### src/rtl/calc_entry_sequencer_if.sv
// ALU-side bus of the calculator front panel: operands and opcode out, start/done handshake.
// The sequencer is the master; the ALU datapath is the slave.
interface calc_entry_sequencer_if #(
  parameter int DATA_W = 32,
  parameter int OP_W   = 3
);
  logic [DATA_W-1:0] op_a;
  logic [DATA_W-1:0] op_b;
  logic [OP_W-1:0]   alu_op;
  logic              alu_start;
  logic              alu_done;
  logic [DATA_W-1:0] alu_result;

  modport master (
    output op_a, op_b, alu_op, alu_start,
    input  alu_done, alu_result
  );

  modport slave (
    input  op_a, op_b, alu_op, alu_start,
    output alu_done, alu_result
  );
endinterface

### src/rtl/calc_entry_sequencer.sv
// Front-panel sequencer: assembles two operands byte by byte plus an opcode from button
// pulses and switches, runs the ALU with a timeout, and holds the result for display.
module calc_entry_sequencer #(
  parameter int DATA_W  = 32,
  parameter int OP_W    = 3,
  parameter int TIMEOUT = 1000
) (
  input  logic                 clk,
  input  logic                 rst_n,
  input  logic [3:0]           btn_pulse,
  input  logic [7:0]           sw,
  calc_entry_sequencer_if.master alu,
  output logic [DATA_W-1:0]    result,
  output logic                 err,
  output logic                 busy,
  output logic [2:0]           state_code,
  output logic [((DATA_W/8) > 1 ? $clog2(DATA_W/8) : 1)-1:0] byte_idx
);
  localparam int NB    = DATA_W / 8;
  localparam int IDX_W = (NB > 1) ? $clog2(NB) : 1;
  localparam int CNT_W = $clog2(TIMEOUT);

  typedef enum logic [2:0] {
    ENTER_A  = 3'd0,
    ENTER_B  = 3'd1,
    ENTER_OP = 3'd2,
    EXEC     = 3'd3,
    WAIT     = 3'd4,
    SHOW     = 3'd5
  } state_t;

  state_t            state_reg, state_next;
  logic [DATA_W-1:0] op_a_reg, op_a_next;
  logic [DATA_W-1:0] op_b_reg, op_b_next;
  logic [OP_W-1:0]   alu_op_reg, alu_op_next;
  logic [DATA_W-1:0] result_reg, result_next;
  logic              err_reg, err_next;
  logic [IDX_W-1:0]  byte_idx_reg, byte_idx_next;
  logic [CNT_W-1:0]  cnt_reg, cnt_next;
  logic              alu_start_reg;
  logic              busy_reg;
  logic [IDX_W-1:0]  idx_inc;

  assign idx_inc = (byte_idx_reg == IDX_W'(NB - 1)) ? '0 : byte_idx_reg + 1'b1;

  always_comb begin
    state_next    = state_reg;
    op_a_next     = op_a_reg;
    op_b_next     = op_b_reg;
    alu_op_next   = alu_op_reg;
    result_next   = result_reg;
    err_next      = err_reg;
    byte_idx_next = byte_idx_reg;
    cnt_next      = cnt_reg;

    // Clear outranks everything and also abandons an in-flight operation.
    if (btn_pulse[2]) begin
      state_next    = ENTER_A;
      op_a_next     = '0;
      op_b_next     = '0;
      alu_op_next   = '0;
      result_next   = '0;
      err_next      = 1'b0;
      byte_idx_next = '0;
      cnt_next      = '0;
    end else begin
      unique case (state_reg)
        ENTER_A: begin
          if (btn_pulse[1]) begin
            state_next    = ENTER_B;
            byte_idx_next = '0;
          end else if (btn_pulse[0]) begin
            op_a_next[8*byte_idx_reg +: 8] = sw;
            byte_idx_next = idx_inc;
          end
        end
        ENTER_B: begin
          if (btn_pulse[1]) begin
            state_next    = ENTER_OP;
            byte_idx_next = '0;
          end else if (btn_pulse[0]) begin
            op_b_next[8*byte_idx_reg +: 8] = sw;
            byte_idx_next = idx_inc;
          end
        end
        ENTER_OP: begin
          if (btn_pulse[3])      state_next  = EXEC;
          else if (btn_pulse[1]) state_next  = ENTER_A;
          else if (btn_pulse[0]) alu_op_next = sw[OP_W-1:0];
        end
        EXEC: begin
          state_next = WAIT;
          cnt_next   = '0;
        end
        WAIT: begin
          // A done strobe on the last allowed cycle still counts as success.
          if (alu.alu_done) begin
            result_next = alu.alu_result;
            err_next    = 1'b0;
            state_next  = SHOW;
          end else if (cnt_reg == CNT_W'(TIMEOUT - 1)) begin
            err_next   = 1'b1;
            state_next = SHOW;
          end else begin
            cnt_next = cnt_reg + 1'b1;
          end
        end
        SHOW: begin
          if (btn_pulse[3])      state_next = EXEC;
          else if (btn_pulse[1]) state_next = ENTER_A;
        end
        default: state_next = ENTER_A;
      endcase
    end
  end

  always_ff @(posedge clk or negedge rst_n) begin
    if (!rst_n) begin
      state_reg     <= ENTER_A;
      op_a_reg      <= '0;
      op_b_reg      <= '0;
      alu_op_reg    <= '0;
      result_reg    <= '0;
      err_reg       <= 1'b0;
      byte_idx_reg  <= '0;
      cnt_reg       <= '0;
      alu_start_reg <= 1'b0;
      busy_reg      <= 1'b0;
    end else begin
      state_reg     <= state_next;
      op_a_reg      <= op_a_next;
      op_b_reg      <= op_b_next;
      alu_op_reg    <= alu_op_next;
      result_reg    <= result_next;
      err_reg       <= err_next;
      byte_idx_reg  <= byte_idx_next;
      cnt_reg       <= cnt_next;
      alu_start_reg <= (state_next == EXEC);
      busy_reg      <= (state_next == EXEC) || (state_next == WAIT);
    end
  end

  assign alu.op_a      = op_a_reg;
  assign alu.op_b      = op_b_reg;
  assign alu.alu_op    = alu_op_reg;
  assign alu.alu_start = alu_start_reg;
  assign result        = result_reg;
  assign err           = err_reg;
  assign busy          = busy_reg;
  assign state_code    = state_reg;
  assign byte_idx      = byte_idx_reg;
endmodule

### src/flat_wrapper.sv
// flat-port wrapper written by rule: the top's interface ports become plain ports
module calc_entry_sequencer_flat 
#(
  parameter int DATA_W  = 32,
  parameter int OP_W    = 3,
  parameter int TIMEOUT = 1000
)
  (clk, rst_n, btn_pulse, sw, result, err, busy, state_code, byte_idx, alu_op_a, alu_op_b, alu_alu_op, alu_alu_start, alu_alu_done, alu_alu_result);
  calc_entry_sequencer_if #(.DATA_W(DATA_W), .OP_W(OP_W)) alu_i ();
  input  logic clk;
  input  logic rst_n;
  input  logic [3:0] btn_pulse;
  input  logic [7:0] sw;
  output logic [DATA_W-1:0] result;
  output logic err;
  output logic busy;
  output logic [2:0] state_code;
  output logic [((DATA_W/8) > 1 ? $clog2(DATA_W/8) : 1)-1:0] byte_idx;
  output wire logic [$bits(alu_i.op_a)-1:0] alu_op_a;
  output wire logic [$bits(alu_i.op_b)-1:0] alu_op_b;
  output wire logic [$bits(alu_i.alu_op)-1:0] alu_alu_op;
  output wire logic [$bits(alu_i.alu_start)-1:0] alu_alu_start;
  input wire logic [$bits(alu_i.alu_done)-1:0] alu_alu_done;
  input wire logic [$bits(alu_i.alu_result)-1:0] alu_alu_result;
  assign alu_op_a = alu_i.op_a;
  assign alu_op_b = alu_i.op_b;
  assign alu_alu_op = alu_i.alu_op;
  assign alu_alu_start = alu_i.alu_start;
  assign alu_i.alu_done = alu_alu_done;
  assign alu_i.alu_result = alu_alu_result;
  calc_entry_sequencer #(.DATA_W(DATA_W), .OP_W(OP_W), .TIMEOUT(TIMEOUT)) u_core (.clk(clk), .rst_n(rst_n), .btn_pulse(btn_pulse), .sw(sw), .alu(alu_i), .result(result), .err(err), .busy(busy), .state_code(state_code), .byte_idx(byte_idx));
endmodule
### config.mk
export PLATFORM = asap7
export DESIGN_NAME = calc_entry_sequencer_flat
export DESIGN_NICKNAME = d
export VERILOG_FILES = /design/src/rtl/calc_entry_sequencer_if.sv /design/src/rtl/calc_entry_sequencer.sv /design/src/flat_wrapper.sv
export SDC_FILE = /design/constraint.sdc
export NUM_CORES = 1
export LEC_CHECK = 0
export BUFFER_PORTS_ARGS = -buffer_cell BUFx2_ASAP7_75t_R
export CAP_MARGIN = 20
export CORE_MARGIN = 1
export CORE_UTILIZATION = 45
export CORNER = WC
export DETAILED_ROUTE_END_ITERATION = 7
export HOLD_SLACK_MARGIN = 2.0
export PLACE_DENSITY = 0.71
export SETUP_SLACK_MARGIN = 50.0
export SLEW_MARGIN = 40
export SYNTH_ARGS = -nofsm -noshare
export SYNTH_HDL_FRONTEND = slang
export SYNTH_SLANG_ARGS = --single-unit
### constraint.sdc
# times in ps, capacitances in fF
create_clock -name clk -period 1050 [get_ports clk]
set_input_delay 210 -clock clk [delete_from_list [all_inputs] [get_ports clk]]
set_output_delay 210 -clock clk [all_outputs]
set_load 5 [all_outputs]
# After elaboration in Yosys (flattened, before gate mapping)
# Index checks and enable logic that the tools add are counted.
# word_totals
elab_cells	88
in_bits	47
output_inout_bits	107
ff_bits	117
# op_classes
muxes	39
shifts	2
n_eq_ne	13
n_reduce_logical	21
n_addsub	3
# op_table
op	count
two-way mux 32 bit	11
bitwise mux 32 bit	2
two-way mux 3 bit	12
negator 5 -> 34 bit	1
variable shift 8 x 34 -> 32 bit, first input constant	1
variable part select 8 x 34 -> 32 bit	1
two-way mux 10 bit	3
one-hot mux 10 bit (2 select lines)	1
one-hot mux 3 bit (5 select lines)	1
nonzero test 2 bit	7
adder 10 x 1 -> 10 bit, second input constant	1
equality test 10 bit, second input constant	1
two-way mux 2 bit	5
equality test 3 x 2 -> 1 bit, second input constant	3
equality test 3 bit, second input constant	3
AND reduction 3 bit	3
nonzero test 3 bit	3
inequality test 3 bit, second input constant	2
AND reduction 2 bit	3
two-way mux 1 bit	4
AND reduction 4 bit	1
OR reduction 2 bit	2
equality test 3 x 1 -> 1 bit, second input constant	1
zero test 3 bit	1
5 further kinds	5

# Longest topological paths before layout
# Gate-level depths: netlist (run 1).
# logic_depth
depth_word	7
ltp_mapped	8
mapped_depth_nobuf	5

# Least setup slack after synthesis (run 1)
# OpenSTA, ideal clock, no wires.
# synth_timing
kind	input to register
startpoint	input port btn_pulse[2]
endpoint	register u_core.result_reg[10] (netlist: u_core.result[10])
path_slack_ps	541.8
required_ps	1015.3
path_buffers	3
setup_ps	34.7
cell_stages	6
arrival_ps	473.6
path_cell_list	BUFx2 INVx1 BUFx2 AND2x2 BUFx2 AO22x2
# synth_via
elab_chain_cells	2
elab_cells_between_ends	4
cone_classes	1 x mux; 3 x reduce/logical
# synth_rtl
item	line_no	rtl
start, declared	flat_wrapper.sv:12	input logic [3:0] btn_pulse;
nonzero test 2 bit (no line)	-	
AND reduction 2 bit (no line)	-	
end signal, assigned	calc_entry_sequencer.sv:134	result_reg <= result_next;
end, declared	calc_entry_sequencer.sv:36	logic [DATA_W-1:0] result_reg, result_next;
# Several ways; a longest one is shown, not always the timed one.
# A chain may end at the register's enable or synchronous reset.

# Worst setup path after layout (run 1)
# layout_timing
startpoint	register u_core.state_reg[0] (netlist: u_core.state_code[0])
endpoint	output port state_code[0]
# layout_lines
item	line_no	rtl
start, declared	calc_entry_sequencer.sv:32	state_t state_reg, state_next;
start signal, assigned	calc_entry_sequencer.sv:130	state_reg <= state_next;
end, declared	flat_wrapper.sv:17	output logic [2:0] state_code;
# No word-level cell between the ends.

==> impl_metrics.py, run 1 <==
metrics = {
    "sta": {
        "final.setup.tns_ps": 0,
        "final-hold-violation-count": 0,
        "post-route-period-util": 0.555,
        "rsz0062_at_grt": "no",
        "max_slew_margin": 0.418,
        "tightestPinTransition_ps": 186,
        "fin_skew_ps": 7.49,
        "finalMaxSlewViolations": 0,
        "finalSetupViolations": 0,
        "fmaxAchievable_mhz": 1720,
        "post-route-min-period_ps": 582,
    },
    "setup_path": {
        "cp-startpoint": "u_core.state_code[0]",
        "required_ps": 840,
        "cp-end-kind": "output pin",
        "cp.arrival_ps": 372,
        "path_class": "flop to output pin",
        "critPathLaunchType": "flop",
        "reg2reg_depth": 5,
        "crit_fanout": 11,
        "rr_startpoint": "u_core.state_code[1]",
    },
    "floorplan": {
        "rows": 48,
        "start_util": 0.462,
        "die_y_um": 15.3,
        "core_area_sq_um": 171,
        "pin_count": 154,
        "die_x_um": 15.3,
        "die-area_sq_um": 233,
    },
    "hold_path": {
        "min_path_type": "input port to async pin",
    },
    "drt": {
        "first_pass_iters": 3,
        "ant_nets": 0,
        "drc_errors": 0,
        "viasPerCell": 6.59,
        "drt-wirelength-per-cell_um": 2.05,
        "routed_wl_um": 1800,
        "drt_iter0_drc": 147,
        "dr_total_vias": 5776,
    },
    "clocking": {
        "post-cts-setup-buffers": 0,
        "clk_latency_ps": 121,
        "cts_tree": "done",
        "clk_path_buf_depth": 2,
        "root_buffer": "BUFx4",
        "cts.sinks": 117,
        "cts-htree-levels": 4,
        "cts.reportedPaths.clkPinSlew_ps": 21,
        "numCtsBuffers": 17,
        "ctsHoldBuffers": 0,
        "cts-resized-gates": 0,
    },
    "final_layout": {
        "drive_above_1_share": 0.375,
        "antennaDiodeCount": 0,
        "syn2layout_area_growth_pct": 29.8,
        "layout.nets": 815,
        "stdcell_area_sq_um": 103,
    },
    "power": {
        "p_leak_nw": 1150,
        "ir_drop_v": 0.000877,
        "power_density_mw_per_mm2": 1970,
    },
    "logic_synthesis": {
        "yosys.area.top_type": "DFFASRHQNx1",
        "yosysMostFrequentCell": "DFFASRHQNx1",
        "ys_seq_elements": 117,
        "synth_simple_gate_area_frac": 0.0931,
        "synthCells": 493,
        "ys_warn_count": 1,
        "synth_comb_area_leader": "compound AO/OA/AOI/OAI gates",
        "ys.flop_type": "DFFASRHQNx1",
        "synthTopCellsByCount": "DFFASRHQNx1, INVx1, OAI22x1",
        "synth_xor_area_frac": 0.00607,
        "synth.distinct_cells": 32,
        "synth_seq_area_share": 0.559,
        "synth_fa_ha_area_frac": 0,
        "synth_top_cells_by_area": "DFFASRHQNx1, OAI22x1, INVx1",
        "synthArstFlopShare": 1.00,
        "syn_area_sq_um": 79.3,
        "synth_top_area_frac": 0.559,
        "syn_area_per_cell_sq_um": 0.161,
        "synth-compound-area-share": 0.231,
    },
    "placement": {
        "globalplace.congestion": 0.544,
        "port_buffers": 153,
        "placedInstanceArea_sq_um": 96.3,
        "hpwl_um": 1340,
    },
    "global_route": {
        "grt_max_degree": 80,
        "grt_use_total": 0.0948,
        "grt_pass1_wl_um": 2770,
        "grt_remaining_overflow": 0,
        "first_global_vias": 5263,
    },
    "job": {
        "max_cap_viol_count": 0,
    },
    "outcome": {
        "status": "finished clean",
    },
}
## critical path, stage by stage (launching register included)
cell and delay (ps):
DFFASRHQNx1 145, INVx2 48, BUFx2 56
## worst paths after layout
check / end / slack [ps]
max: state_code[0] / 468
min: u_core.alu.op_a[12] / 82
max reg2reg: u_core.alu.op_a[5] / 525
min reg2reg: u_core.alu.op_a[27] / 84
max in group asynchronous: u_core.alu.op_a[26] / 769
min in group clk: u_core.alu.op_a[27] / 84
## power by group
group / leakage, nW / internal [mW] / switching (mW) / total (mW)
sequential: 212 / 0.0599 / 0.00178 / 0.0619
clock: 101 / 0.0726 / 0.0411 / 0.114
combinational: 838 / 0.00851 / 0.0178 / 0.0272
total: 1150 / 0.141 / 0.0607 / 0.203
## layer usage
| layer | up-vias | GRT usage | routed length (um) |
|---|---|---|---|
| M7 | - | 0 | 0 |
| M6 | 0 | 0 | 0 |
| M2 | 3195 | 0.217 | 653 |
| M3 | 432 | 0.181 | 858 |
| M5 | 0 | 0.0354 | 85 |
| M1 | 2052 | - | - |
| M4 | 97 | 0.0359 | 199 |
## cell families after synthesis
group                  Yosys count
buffers and inverters          158
AND/OR/NAND/NOR                 77
AO/OA/AOI/OAI                  137
flip-flops                     117
other                            1
XOR/XNOR                         3
## cell type report
cell class	count	area (sq um)
clock buffer	26	4.69
fill	885	68.6
sequential	117	44.4
tie	117	5.12
tap	96	2.80
multi-input combinational	217	26.2
inverter	119	5.29
clock inverter	6	0.467
timing repair buffer	179	14.0
## cells in the final DEF, fill, tap and decap left out, types with 10 or more instances in the layout
cell,Yosys,final
BUFx10,0,18
NAND2x1,14,14
BUFx3,4,24
INVx1,116,115
OA211x2,20,20
TIEHIx1,1,117
OR3x1,10,10
AO22x2,20,20
DFFASRHQNx1,117,117
BUFx2,27,155
AND2x2,12,12
AO21x1,16,16
OAI22x1,64,64
OR2x2,12,12
## per-stage QoR
| step | util | setup slack [ps] | instances | hold slack, ps | power [mW] |
|---|---|---|---|---|---|
| floorplan | - | 542 | 609 | 80.4 | 0.0811 |
| global placement | 0.554 | 452 | 820 | 84.4 | 0.0882 |
| detailed placement | 0.562 | 445 | 834 | 83.4 | 0.0893 |
| CTS | 0.592 | 465 | 866 | 85.1 | 0.203 |
| global route | 0.600 | 449 | 877 | 75.0 | 0.209 |
| finish | 0.600 | 468 | 877 | 81.6 | 0.203 |
No activity file was read; power rests on OpenSTA's default activity.
==> run 2, diff against run 1 <==
Settings changed: PLACE_DENSITY 0.71 to 0.74.
Clock period 1050 ps to 490 ps, I/O delays scaled along.
==> run 2 against run 1 <==
  * Clock power up 110%
  * Total power up 110%
  * Count of clock-buffer cells in the layout down 4
  * Combinational power up 120%
  * Sequential share of layout area down 0.66 points
  * Wire length unchanged
  * Sequential cell count unchanged
  * Largest power group unchanged
==> impl_metrics.py, run 2 (synthesis gave the netlist of run 1 again) <==
metrics = {
    "outcome": {
        "status": "finished clean",
    },
    "final_layout": {
        "post-route-util": 0.609,
        "stdcell_area_sq_um": 104,
        "num-fill-cells": 847,
        "layout.nets": 845,
        "layout_commonest_cell": "BUFx2",
        "seq_area_sq_um": 44.4,
        "antennaDiodeCount": 0,
        "multi_input_area_sq_um": 26.2,
        "drive_above_1_share": 0.401,
        "layout_common_cells": "BUFx2, DFFASRHQNx1, TIEHIx1",
        "syn2layout_area_growth_pct": 31.8,
    },
    "clocking": {
        "cts.sinks": 117,
        "cts.reportedPaths.clkPinSlew_ps": 21,
        "root_buffer": "BUFx4",
        "cts-htree-levels": 4,
        "clk_latency_ps": 122,
        "clk_path_buf_depth": 2,
        "cts_tree": "done",
        "numCtsBuffers": 17,
    },
    "setup_path": {
        "crit_fanout": 8,
        "path_class": "flop to flop",
        "rr_startpoint": "u_core.state_code[2]",
        "critPathLaunchType": "flop",
        "required_ps": 600,
        "reg2reg_to": "u_core.cnt_reg[1]",
        "cp.arrival_ps": 536,
        "reg2reg_depth": 5,
        "cp-startpoint": "u_core.state_code[2]",
        "cp-end-kind": "flop",
        "crit_path_end": "u_core.cnt_reg[1]",
        "ff2ff_setup_slack_ps": 64,
    },
    "sta": {
        "fin_skew_ps": 7.25,
        "finalSetupViolations": 0,
        "finalMaxSlewViolations": 0,
        "post-route-period-util": 0.870,
        "rsz0062_at_grt": "no",
        "max_slew_margin": 0.414,
        "fin_ws_ps": 63.9,
        "fmaxAchievable_mhz": 2350,
        "post-route-min-period_ps": 426,
        "tightestPinTransition_ps": 188,
        "final.setup.tns_ps": 0,
        "final-hold-violation-count": 0,
    },
    "placement": {
        "port_buffers": 153,
        "globalplace.congestion": 0.559,
        "place_ws_ps": 49.6,
        "placedInstanceArea_sq_um": 96.3,
        "hpwl_um": 1330,
    },
    "floorplan": {
        "die-area_sq_um": 233,
        "rows": 48,
        "start_util": 0.462,
        "pin_count": 154,
        "die_y_um": 15.3,
        "core_area_sq_um": 171,
        "die_x_um": 15.3,
    },
    "power": {
        "total_power_uw": 436,
        "p_leak_nw": 1170,
        "power_density_mw_per_mm2": 4170,
        "ir_drop_v": 0.00193,
    },
    "global_route": {
        "first_global_vias": 5256,
        "grt_use_total": 0.0935,
        "grt_remaining_overflow": 0,
        "grt_pass1_wl_um": 2710,
        "grt_max_degree": 49,
    },
    "drt": {
        "routed_wl_um": 1800,
        "viasPerCell": 6.40,
        "dr_total_vias": 5802,
        "drt-wirelength-per-cell_um": 1.98,
        "drc_errors": 0,
        "first_pass_iters": 4,
        "drt_iter0_drc": 145,
        "ant_nets": 0,
    },
    "hold_path": {
        "worstHoldStart": "alu_alu_result[0]",
        "min_path_type": "input port to flop",
    },
    "job": {
        "max_cap_viol_count": 0,
    },
}
[run 2: cell type report]
cell class                      count  share of cell area
Sequential cell                   117               0.425
Tap cell                           96              0.0268
Timing Repair Buffer              209               0.149
Clock buffer                       22              0.0417
Tie cell                          117              0.0490
Inverter                          119              0.0508
Multi-Input combinational cell    217               0.251
Clock inverter                     10             0.00768
[run 2: what timing repair did]
item / 4_1_cts / 5_1_grt
hold endpoints to repair: 46 / 21
hold buffers: 1 / 21
endpoints found under the setup margin: 37 / 3
gates resized for setup: 2 / 1
setup buffers: 5 / 2
[run 2: per-stage QoR]
| stage | hold slack, ps | cells |
|---|---|---|
| after floorplan | 69.8 | 609 |
| after global placement | 84.2 | 836 |
| after detailed placement | 83.9 | 836 |
| after CTS | 2.13 | 874 |
| after global routing | 4.60 | 907 |
| final | 11.9 | 907 |
[run 2: worst min-delay path by stage]
stage                      endpoint  slack, ps  cells after the start
4_1_cts           u_core.result[14]          2                      2
3_3_place_gp    u_core.alu.op_a[26]         84                      1
6_report           u_core.result[0]         12                      2
3_5_place_dp     u_core.alu.op_b[9]         84                      1
2_1_floorplan  u_core.alu.alu_op[0]         70                      0
5_1_grt            u_core.result[0]          5                      2
[run 2: power by group]
| group | total [mW] | internal [mW] | leakage [nW] | switching, mW |
|---|---|---|---|---|
| registers | 0.132 | 0.128 | 212 | 0.00292 |
| logic | 0.0610 | 0.0199 | 851 | 0.0402 |
| clock network | 0.244 | 0.151 | 102 | 0.0922 |
[run 2: layer usage]
metal / up-vias / track usage / part of all wire / wire, um
M2: 3127 / 0.219 / 0.35 / 630
M1: 2112 / - / - / -
M5: 0 / 0.0359 / 0.045 / 80
M4: 92 / 0.0361 / 0.14 / 243
M6: 0 / 0 / 0 / 0
M7: - / 0 / 0 / 0
M3: 471 / 0.173 / 0.47 / 842
[run 2: critical path, cell delays in order, from the launching register on]
cell and delay [ps]:
DFFASRHQNx1 111, BUFx2 49, OR4x1 89, AO21x1 69, OA211x2 60, AO21x1 36
==> run 3, diff against run 2 <==
Settings changed: CORE_ASPECT_RATIO set to 0.75.
Clock period 490 ps to 390 ps, I/O delays scaled along.
==> run 3 against run 2 <==
  * Global-route usage up 1.1 points
  * Largest power group unchanged
  * Design area increased by 16%
  * First-iteration DRC count up 18%
  * Worst setup slack worse by 88 ps
  * Maximum frequency grew 2.8%
  * The flow now finishes with violations (negative setup slack)
  * Via count rose by 17%
  * Worst hold slack lost 7.4 ps
==> impl_metrics.py, run 3 (synthesis gave the netlist of run 1 again) <==
metrics = {
    "final_layout": {
        "drive_above_1_share": 0.520,
        "syn2layout_area_growth_pct": 52.9,
        "layout_common_cells": "BUFx2, DFFASRHQNx1, TIEHIx1",
        "layout_commonest_cell": "BUFx2",
        "post-route-util": 0.699,
        "antennaDiodeCount": 0,
        "num-fill-cells": 787,
        "layout.nets": 1012,
        "stdcell_area_sq_um": 121,
    },
    "setup_path": {
        "critPathLaunchType": "flop",
        "cp.arrival_ps": 502,
        "cp-end-kind": "flop",
        "path_class": "flop to flop",
        "crit_fanout": 22,
        "required_ps": 477,
    },
    "floorplan": {
        "start_util": 0.457,
        "die_y_um": 13.5,
        "die_x_um": 17.3,
        "core_area_sq_um": 173,
        "rows": 42,
        "die-area_sq_um": 234,
        "pin_count": 154,
    },
    "clocking": {
        "cts.reportedPaths.clkPinSlew_ps": 21,
        "numCtsBuffers": 17,
        "cts-htree-levels": 4,
        "clk_latency_ps": 125,
        "clk_path_buf_depth": 2,
        "root_buffer": "BUFx4",
        "cts_tree": "done",
        "cts.sinks": 117,
    },
    "sta": {
        "fin_hold_ws_ps": 4.46,
        "rsz0062_at_grt": "yes",
        "post-route-period-util": 1.06,
        "finalSetupViolations": 49,
        "tightestPinTransition_ps": 187,
        "fin_skew_ps": 11.2,
        "final-hold-violation-count": 0,
        "max_slew_margin": 0.415,
        "finalMaxSlewViolations": 0,
        "post-route-min-period_ps": 414,
        "fin_ws_ps": -24.3,
        "final.setup.tns_ps": -803,
        "fmaxAchievable_mhz": 2410,
    },
    "global_route": {
        "grt_pass1_wl_um": 3110,
        "grt_use_total": 0.105,
        "first_global_vias": 6168,
        "grt_remaining_overflow": 0,
        "grt_max_degree": 50,
    },
    "power": {
        "p_leak_nw": 1680,
        "ir_drop_v": 0.00271,
        "power_density_mw_per_mm2": 4610,
    },
    "placement": {
        "port_buffers": 153,
        "hpwl_um": 1380,
        "globalplace.congestion": 0.572,
        "placedInstanceArea_sq_um": 98.9,
    },
    "drt": {
        "ant_nets": 0,
        "drc_errors": 0,
        "routed_wl_um": 2080,
        "first_pass_iters": 6,
        "viasPerCell": 6.40,
        "drt_iter0_drc": 171,
        "drt-wirelength-per-cell_um": 1.96,
        "dr_total_vias": 6781,
    },
    "outcome": {
        "status": "finished, violations left",
        "violations": "negative setup slack",
    },
    "job": {
        "max_cap_viol_count": 0,
    },
    "hold_path": {
        "min_path_type": "input port to async pin",
    },
}
==> run 3: cell types whose count changed in the layout (fill, tap and decap cells not counted), moves of 6 or more <==
| cell | change |
|---|---|
| BUFx6f | +22 |
| BUFx3 | +105 |
| BUFx12f | +6 |
| BUFx2 | +37 |
==> run 3: path summary, 6_finish.rpt <==
check | startpoint | end | slack [ps] | depth (start not counted)
worst max-delay path | u_core.state_code[1] | u_core.result[7] | -24 | 7
worst min-delay path | rst_n | u_core.result[2] | 4 | 2
worst max register to register | u_core.state_code[1] | u_core.result[7] | -24 | 7
worst min register to register | u_core.alu.op_a[3] | u_core.alu.op_a[3] | 103 | 2
max in group asynchronous | rst_n | u_core.alu.op_a[25] | 247 | 3
min in group clk | alu_alu_result[13] | u_core.result[13] | 11 | 3
==> run 3: cell type report <==
type	instances	area (sq um)	area share
inverters	119	5.42	0.0448
tie cells	117	5.12	0.0422
well taps	84	2.45	0.0202
flip-flops and latches	117	44.4	0.366
clock buffers	23	4.27	0.0353
clock inverters	7	0.554	0.00457
multi-input cells	217	27.0	0.223
repair buffers	376	32.0	0.264
==> run 3: routing by layer <==
metal | track usage | routed length, um | vias to the layer above
M7 | 0 | 0 | -
M2 | 0.241 | 695 | 3643
M3 | 0.203 | 1050 | 578
M5 | 0.0387 | 93 | 0
M6 | 0 | 0 | 0
M1 | - | - | 2444
M4 | 0.0330 | 241 | 116
==> run 3: power by group <==
| part | leakage, nW | switching (mW) | internal (mW) |
|---|---|---|---|
| clock network | 95.0 | 0.112 | 0.182 |
| logic | 1370 | 0.0573 | 0.0417 |
| registers | 212 | 0.00256 | 0.161 |
| total | 1680 | 0.172 | 0.385 |
==> run 3: worst max-delay path, cell delays in order (launching register included) <==
cell	delay, ps
DFFASRHQNx1	98
BUFx6f	36
BUFx3	29
BUFx6f	27
AND4x1	52
BUFx6f	37
AND2x6	48
AO22x2	41
==> run 3: through the flow <==
step	instances	total power, mW	setup slack, ps
after floorplan	609	0.218	-18.4
after global placement	845	0.243	-7.34
after detailed placement	845	0.244	-11.1
after CTS	1002	0.553	-15.8
after global routing	1060	0.576	-28.7
final	1060	0.558	-24.3
==> run 3: what timing repair did <==
item                                    CTS  global route
pin swaps                                27            15
endpoints found under the setup margin  220           222
hold endpoints to repair                 67            16
resized for setup                       154            13
cloned                                    2             0
hold buffers                             24            15
setup buffers                           101            41
